--- src/rtl/click_demux_sync.sv ---
// Clocked 2-phase bundled-data demultiplexer: routes one token from channel A to B or C by a bundled sel bit.
// Optional per-channel completion counters (cntB, cntC) are enabled with `define CLICK_DEMUX_STATS_EN.
module click_demux_sync #(
    parameter int DATA_WIDTH   = 8,
    parameter bit PHASE_INIT_A = 1'b0,
    parameter bit PHASE_INIT_B = 1'b0,
    parameter bit PHASE_INIT_C = 1'b0,
    parameter int SYNC_STAGES  = 2
) (
    input  logic                  clk,
    input  logic                  rst,
    input  logic                  inA_req,
    output logic                  inA_ack,
    input  logic                  inA_sel,
    input  logic [DATA_WIDTH-1:0] inA_data,
    output logic                  outB_req,
    input  logic                  outB_ack,
    output logic [DATA_WIDTH-1:0] outB_data,
    output logic                  outC_req,
    input  logic                  outC_ack,
    output logic [DATA_WIDTH-1:0] outC_data
`ifdef CLICK_DEMUX_STATS_EN
    ,
    output logic [15:0]           cntB,
    output logic [15:0]           cntC
`endif
);

    typedef enum logic [1:0] {
        ST_IDLE   = 2'd0,
        ST_LAUNCH = 2'd1,
        ST_WAIT   = 2'd2
    } state_t;

    logic [SYNC_STAGES-1:0] sync_a_r;
    logic [SYNC_STAGES-1:0] sync_b_r;
    logic [SYNC_STAGES-1:0] sync_c_r;
    logic                   sa_s;
    logic                   sb_s;
    logic                   sc_s;
    logic                   ack_match_s;

    state_t                 state_r;
    logic                   sel_r;
    logic                   ack_a_r;
    logic                   req_b_r;
    logic                   req_c_r;
    logic [DATA_WIDTH-1:0]  data_b_r;
    logic [DATA_WIDTH-1:0]  data_c_r;
`ifdef CLICK_DEMUX_STATS_EN
    logic [15:0]            cnt_b_r;
    logic [15:0]            cnt_c_r;
`endif

    // Synchronisers preset to the idle phases so release never shows a phantom token.
    always_ff @(posedge clk or negedge rst) begin
        if (!rst) begin
            sync_a_r <= {SYNC_STAGES{PHASE_INIT_A}};
            sync_b_r <= {SYNC_STAGES{PHASE_INIT_B}};
            sync_c_r <= {SYNC_STAGES{PHASE_INIT_C}};
        end else begin
            sync_a_r <= {sync_a_r[SYNC_STAGES-2:0], inA_req};
            sync_b_r <= {sync_b_r[SYNC_STAGES-2:0], outB_ack};
            sync_c_r <= {sync_c_r[SYNC_STAGES-2:0], outC_ack};
        end
    end

    assign sa_s = sync_a_r[SYNC_STAGES-1];
    assign sb_s = sync_b_r[SYNC_STAGES-1];
    assign sc_s = sync_c_r[SYNC_STAGES-1];

    // Only the routed channel's ack can close the handshake.
    assign ack_match_s = sel_r ? (sc_s == req_c_r) : (sb_s == req_b_r);

    // Handshake FSM; every output is a register.
    always_ff @(posedge clk or negedge rst) begin
        if (!rst) begin
            state_r  <= ST_IDLE;
            sel_r    <= 1'b0;
            ack_a_r  <= PHASE_INIT_A;
            req_b_r  <= PHASE_INIT_B;
            req_c_r  <= PHASE_INIT_C;
            data_b_r <= {DATA_WIDTH{1'b0}};
            data_c_r <= {DATA_WIDTH{1'b0}};
`ifdef CLICK_DEMUX_STATS_EN
            cnt_b_r  <= 16'd0;
            cnt_c_r  <= 16'd0;
`endif
        end else begin
            case (state_r)
                ST_IDLE: begin
                    if (sa_s != ack_a_r) begin
                        sel_r <= inA_sel;
                        if (inA_sel) begin
                            data_c_r <= inA_data;
                        end else begin
                            data_b_r <= inA_data;
                        end
                        state_r <= ST_LAUNCH;
                    end else begin
                        state_r <= ST_IDLE;
                    end
                end
                ST_LAUNCH: begin
                    // Data settled one edge ago, so the req toggle respects bundled-data setup.
                    if (sel_r) begin
                        req_c_r <= ~req_c_r;
                    end else begin
                        req_b_r <= ~req_b_r;
                    end
                    state_r <= ST_WAIT;
                end
                ST_WAIT: begin
                    if (ack_match_s) begin
                        ack_a_r <= ~ack_a_r;
`ifdef CLICK_DEMUX_STATS_EN
                        if (sel_r) begin
                            cnt_c_r <= cnt_c_r + 16'd1;
                        end else begin
                            cnt_b_r <= cnt_b_r + 16'd1;
                        end
`endif
                        state_r <= ST_IDLE;
                    end else begin
                        state_r <= ST_WAIT;
                    end
                end
                default: begin
                    state_r <= ST_IDLE;
                end
            endcase
        end
    end

    assign inA_ack   = ack_a_r;
    assign outB_req  = req_b_r;
    assign outC_req  = req_c_r;
    assign outB_data = data_b_r;
    assign outC_data = data_c_r;
`ifdef CLICK_DEMUX_STATS_EN
    assign cntB      = cnt_b_r;
    assign cntC      = cnt_c_r;
`endif

endmodule
--- config.mk ---
export PLATFORM = asap7
export DESIGN_NAME = click_demux_sync
export DESIGN_NICKNAME = d
export VERILOG_FILES = /design/src/rtl/click_demux_sync.sv
export SDC_FILE = /design/constraint.sdc
export NUM_CORES = 1
export LEC_CHECK = 0
export BUFFER_PORTS_ARGS = -buffer_cell BUFx2_ASAP7_75t_R
export CAP_MARGIN = 0
export CORE_ASPECT_RATIO = 0.75
export CORE_MARGIN = 1
export CORE_UTILIZATION = 42
export CORNER = BC
export DETAILED_ROUTE_END_ITERATION = 10
export MAX_ROUTING_LAYER = M5
export PLACE_DENSITY = 0.77
export SETUP_SLACK_MARGIN = 40.0
export SYNTH_ARGS = -nofsm -noshare
export SYNTH_HDL_FRONTEND = slang
export SYNTH_SLANG_ARGS = --single-unit
--- constraint.sdc ---
# times in ps, capacitances in fF
create_clock -name clk -period 276 [get_ports clk]
set_input_delay 82.8 -clock clk [delete_from_list [all_inputs] [get_ports clk]]
set_output_delay 82.8 -clock clk [all_outputs]
set_load 1 [all_outputs]
==> impl_metrics.env, run 1 <==
export IMPL_via_count=1049
export IMPL_gp_congestion=0.515
export IMPL_p_per_area_nw_per_um2=29400
export IMPL_layout_drive_gt1_share_pct=30.6
export IMPL_mostFrequentLayoutCells="35 x BUFx2, 28 x DFFASRHQNx1, 28 x TIEHIx1"
export IMPL_arrival_ps=130
export IMPL_m4_length_um=14
export IMPL_netSwitchingPower_w=0.000219
export IMPL_nNetsFinal=185
export IMPL_max_freq_ghz=4.70
export IMPL_portBuffers=32
export IMPL_grt_max_degree=29
export IMPL_yosysSeqAreaShare_pct=60.0
export IMPL_die_y_um=7.62
export IMPL_fin_ws_ps=63.3
export IMPL_timing_final_crit_share_pct=77.1
export IMPL_clk_pin_slew_worst_paths_ps=32
export IMPL_endpoint_kind="primary output"
export IMPL_initial_core_util_pct=44.0
export IMPL_post_drt_via_cell_ratio=5.00
export IMPL_rsz0062_at_grt="no"
export IMPL_cts_buffers=3
export IMPL_routedWlPerCell_um=1.30
export IMPL_die_w_um=9.50
export IMPL_grt_overflow_total=0
export IMPL_rows=20
export IMPL_core_area_um2=40.2
export IMPL_top_layer="M5"
export IMPL_die_area_um2=72.4
export IMPL_ff2ff_setup_slack_ps=74
export IMPL_intPower_w=0.000433
export IMPL_cts_setup_buffers=0
export IMPL_final_common_cell="BUFx2"
export IMPL_cp_start_kind="flip-flop"
export IMPL_io_pins=33
export IMPL_wirelength_m2_um=100
export IMPL_crit_fanout=3
export IMPL_cts_tree="built"
export IMPL_clock_skew_ps=3.24
export IMPL_maxSlewHeadroom_pct=65.7
export IMPL_clkPwrFrac_pct=11.4
export IMPL_reg2reg_from="inA_ack"
export IMPL_synth_warnings=1
export IMPL_hpwl_um=217
export IMPL_timing_final_crit_period_ps=213
export IMPL_worstMarginPinSlew_ps=110
export IMPL_hp_start="sync_a_r[0]"
export IMPL_grt_use_total_pct=6.53
export IMPL_fin_tns_setup_ps=0
export IMPL_ys_types=18
export IMPL_avgSynthCellArea_um2=0.159
export IMPL_status="finished clean"
export IMPL_swShare_pct=33.6
export IMPL_hp_class="flip-flop to flip-flop"
export IMPL_p_leak_nw=9.54
export IMPL_wl_m3_um=130
export IMPL_syn_area_um2=17.7
export IMPL_pre_cts_ws_ps=59.2
export IMPL_crit_type="flip-flop to primary output"
export IMPL_comb_power_share_pct=44.1
export IMPL_synth_seq_cells=28
export IMPL_clk_latency_ps=37
export IMPL_cts_root_buffer="BUFx2"
export IMPL_routed_wl_um=272
export IMPL_setup_violations=0
export IMPL_ir_drop_uv=5810
export IMPL_drtPass1Iterations=3
export IMPL_postSynthCellCount=111
export IMPL_pwr_share_seq_pct=44.5
export IMPL_maxCapViolations=0
export IMPL_hold_buffers=0
export IMPL_clockBufferDepth=2
export IMPL_crit_start="inA_ack"
export IMPL_cts_resized_gates=0
export IMPL_grt_pass1_vias=1046
export IMPL_clock_sinks=28
export IMPL_diodes=0
export IMPL_cts_htree_levels=1
export IMPL_required_ps=193
export IMPL_grt_pass1_wl_um=461
export IMPL_drc=0
export IMPL_final_hold_viol_count=0
export IMPL_drtAntennaViolNets=0
export IMPL_slew_violations=0
export IMPL_area_growth_pct=25.2
export IMPL_drt_iter0_drc=1
==> layout make-up <==
class / instances / area (um^2)
fillers: 200 / 18.1
well taps: 40 / 1.17
repair buffers: 32 / 2.33
clock buffers: 4 / 0.394
flip-flops and latches: 28 / 10.6
multi-input cells: 51 / 5.25
inverters: 27 / 1.18
tie cells: 28 / 1.22
==> metrics by stage <==
stage	instances	power, W	cell area [um^2]	hold slack [ps]	util (%)
3_5_place_dp	206	0.000584	21.8	31.3	54.1
5_1_grt	210	0.000678	22.2	33.4	55.1
6_report	210	0.000653	22.2	31.6	55.1
4_1_cts	210	0.000657	22.2	31.8	55.1
3_3_place_gp	206	0.000577	21.8	30.9	54.1
2_1_floorplan	138	0.000517	18.9	30.8	-
==> logic make-up (layout without fill, tap and decap cells) <==
group                  after synthesis  after routing  synth area share (%)
AND/OR/NAND/NOR                     25             25                  12.9
AO/OA/AOI/OAI                       19             19                  10.2
flip-flops                          28             28                  60.0
other                                1             28                 0.247
XOR/XNOR                             7              7                  6.51
buffers and inverters               31             63                  10.1
==> cell usage after synthesis, drive strengths merged <==
| library cell | instances | area [um^2] |
|---|---|---|
| AND3 | 3 | 0.262 |
| AND4 | 2 | 0.204 |
| AO21 | 9 | 0.787 |
| BUF | 4 | 0.612 |
| DFFASRHQN | 28 | 10.6 |
| INV | 27 | 1.18 |
| NAND2 | 12 | 1.11 |
| NOR2 | 7 | 0.612 |
| OA21 | 10 | 1.02 |
| OR4 | 1 | 0.102 |
| TIEHI | 1 | 0.0437 |
| XNOR2 | 6 | 0.977 |
| XOR2 | 1 | 0.175 |
==> critical path: stages (launching register included) <==
cell and delay [ps]:
DFFASRHQNx1 59, INVx1 16, BUFx2 17
==> state kept, by name (all words and copies together) (netlist names) <==
| name | flops |
|---|---|
| inA_ack | 1 |
| outB_data | 8 |
| outB_req | 1 |
| outC_data | 8 |
| outC_req | 1 |
| sel_r | 1 |
| state_r | 2 |
| sync_a_r | 2 |
| sync_b_r | 2 |
| sync_c_r | 2 |
==> power by group through the flow <==
stage,clock [W],sequential [W],combinational [W]
floorplan,0,0.000287,0.000229
finish,0.0000744,0.000291,0.000288
global route,0.0000808,0.000295,0.000302
CTS,0.0000763,0.000290,0.000290
global placement,0,0.000292,0.000284
detailed placement,0,0.000295,0.000289
==> per-layer routing <==
metal  global-route usage, %  up-vias
M3                      9.59       48
M4                      1.03       25
M1                         -      415
M5                      3.76        0
M2                      10.4      561
M7                         -        -
M6                         -        0
==> final timing paths <==
| kind | end | cells after the start |
|---|---|---|
| worst min-delay path | sync_a_r[1] | 1 |
| worst min register to register | sync_a_r[1] | 1 |
| max in group asynchronous | outC_req | 1 |
| min in group asynchronous | outB_data[3] | 1 |
| worst max-delay path | inA_ack | 2 |
| worst max register to register | outB_data[2] | 4 |
Power figures use the tool's default switching activity.
==> inputs of run 2 (changes only) <==
==> constraint.sdc (replaced) <==
# times in ps, capacitances in fF
create_clock -name clk -period 210 [get_ports clk]
set_input_delay 63 -clock clk [delete_from_list [all_inputs] [get_ports clk]]
set_output_delay 63 -clock clk [all_outputs]
set_load 1 [all_outputs]
==> run 2 against run 1 <==
  * Clock power is essentially flat
  * Critical path type unchanged
  * Combinational power up 91%
  * Clock skew decreased by 0.53 ps
  * Cell area increased by 11%
  * Final cell count increased by 10%
  * Setup slack worse by 26 ps
  * Sequential power grew 25%
  * Critical path depth did not move
  * Clock-buffer cell count fell by 1
  * First-iteration DRC count rose to 11 times the previous value
  * Die area unchanged
==> impl_metrics.env, run 2 (synthesis results as in run 1) <==
export IMPL_portBuffers=32
export IMPL_cts_buffers=3
export IMPL_critical_path_top_delay_family="flip-flops"
export IMPL_maxCapViolations=0
export IMPL_wl_m3_um=141
export IMPL_cts_root_buffer="BUFx2"
export IMPL_max_stage_delay_ps=50
export IMPL_clockBufferDepth=2
export IMPL_drtPass1Iterations=2
export IMPL_rsz0062_at_grt="yes"
export IMPL_rows=20
export IMPL_slew_violations=0
export IMPL_gp_congestion=0.516
export IMPL_hpwl_um=210
export IMPL_grt_pass1_vias=1182
export IMPL_drc=0
export IMPL_final_core_util_pct=60.9
export IMPL_layout_drive_gt1_share_pct=39.6
export IMPL_cp_start_kind="flip-flop"
export IMPL_arrival_ps=110
export IMPL_reg2reg_from="inA_ack"
export IMPL_clock_sinks=28
export IMPL_area_growth_pct=38.5
export IMPL_drt_iter0_drc=11
export IMPL_cts_tree="built"
export IMPL_max_freq_ghz=5.79
export IMPL_crit_fanout=2
export IMPL_final_hold_viol_count=0
export IMPL_worstMarginPinSlew_ps=87.0
export IMPL_drtAntennaViolNets=0
export IMPL_crit_type="flip-flop to primary output"
export IMPL_maxSlewHeadroom_pct=72.8
export IMPL_io_pins=33
export IMPL_grt_overflow_total=0
export IMPL_final_common_cell="BUFx3"
export IMPL_ir_drop_uv=8990
export IMPL_timing_final_crit_share_pct=82.2
export IMPL_timing_final_crit_period_ps=173
export IMPL_required_ps=147
export IMPL_rr_worst_depth=6
export IMPL_nNetsFinal=208
export IMPL_hold_path_depth=1
export IMPL_routed_wl_um=290
export IMPL_fin_tns_setup_ps=0
export IMPL_routedWlPerCell_um=1.25
export IMPL_crit_start="outB_data[0]"
export IMPL_critical_path_slowest_cell="DFFASRHQNx1"
export IMPL_die_area_um2=72.4
export IMPL_clk_pin_slew_worst_paths_ps=33
export IMPL_clock_skew_ps=2.71
export IMPL_grt_max_degree=29
export IMPL_ff2ff_setup_slack_ps=38
export IMPL_hp_start="inA_req"
export IMPL_post_drt_via_cell_ratio=5.04
export IMPL_grt_pass1_wl_um=491
export IMPL_diodes=0
export IMPL_wirelength_m2_um=105
export IMPL_hp_class="input port to flip-flop"
export IMPL_nFillCells=196
export IMPL_setup_violations=0
export IMPL_p_per_area_nw_per_um2=40200
export IMPL_via_count=1169
export IMPL_m4_length_um=21
export IMPL_die_w_um=9.50
export IMPL_worstSetupPathDepth=2
export IMPL_path_cells="INVx1 > BUFx3"
export IMPL_p_leak_nw=11.9
export IMPL_mostFrequentLayoutCells="40 x BUFx3, 28 x DFFASRHQNx1, 28 x TIEHIx1"
export IMPL_die_y_um=7.62
export IMPL_clk_latency_ps=36
export IMPL_hold_buffers=0
export IMPL_path_buf_inv=2
export IMPL_initial_core_util_pct=44.0
export IMPL_status="finished clean"
export IMPL_grt_use_total_pct=6.82
export IMPL_endpoint_kind="primary output"
export IMPL_core_area_um2=40.2
export IMPL_cts_htree_levels=1
## run 2: stage by stage
stage / total power [W] / setup WS [ps] / cell area [um^2] / hold WS (ps) / std cells
finish: 0.000986 / 37.3 / 24.5 / 22.5 / 232
global route: 0.00102 / 32.3 / 24.5 / 19.8 / 232
CTS: 0.000927 / 32.6 / 23.6 / 22.1 / 226
detailed placement: 0.000771 / 38.8 / 21.9 / 31.5 / 208
global placement: 0.000762 / 40.4 / 21.9 / 30.9 / 208
floorplan: 0.000679 / 42.7 / 18.9 / 30.8 / 138
## run 2: path summary, 6_finish.rpt
check,endpoint
setup / recovery,outB_data[0]
hold / removal,sync_a_r[0]
setup reg to reg,outB_data[1]
hold reg to reg,sync_a_r[1]
max in group asynchronous,sync_b_r[1]
min in group asynchronous,outB_data[3]
## run 2: layout make-up
class / count / area, um^2 / share of cell area (%)
Tie cell: 28 / 1.22 / 5.00
Tap cell: 40 / 1.17 / 4.76
Inverter: 27 / 1.18 / 4.82
Sequential cell: 28 / 10.6 / 43.3
Multi-Input combinational cell: 51 / 5.37 / 21.9
Timing Repair Buffer: 55 / 4.74 / 19.3
Clock buffer: 3 / 0.219 / 0.892
## run 2: report_power, final
part,internal [W],total [W],switching (W)
Combinational,0.000339,0.000549,0.000210
Sequential,0.000311,0.000363,0.0000520
Clock,0.0000197,0.0000746,0.0000549
## run 2: repair_timing
| action | CTS | global route |
|---|---|---|
| pin swaps | 1 | 0 |
| setup buffers | 14 | 6 |
| gates cloned | 1 | 0 |
| endpoints found under the hold margin | 0 | 0 |
| endpoints found under the setup margin | 24 | 31 |
| resized for setup | 9 | 19 |
## run 2: layer usage
layer / vias to the layer above / part of all wire [%] / track usage [%]
M3: 62 / 49 / 10.5
M5: 0 / 7.9 / 2.99
M7: - / 0 / -
M2: 624 / 36 / 10.9
M6: 0 / 0 / -
M1: 459 / - / -
M4: 24 / 7.2 / 1.26
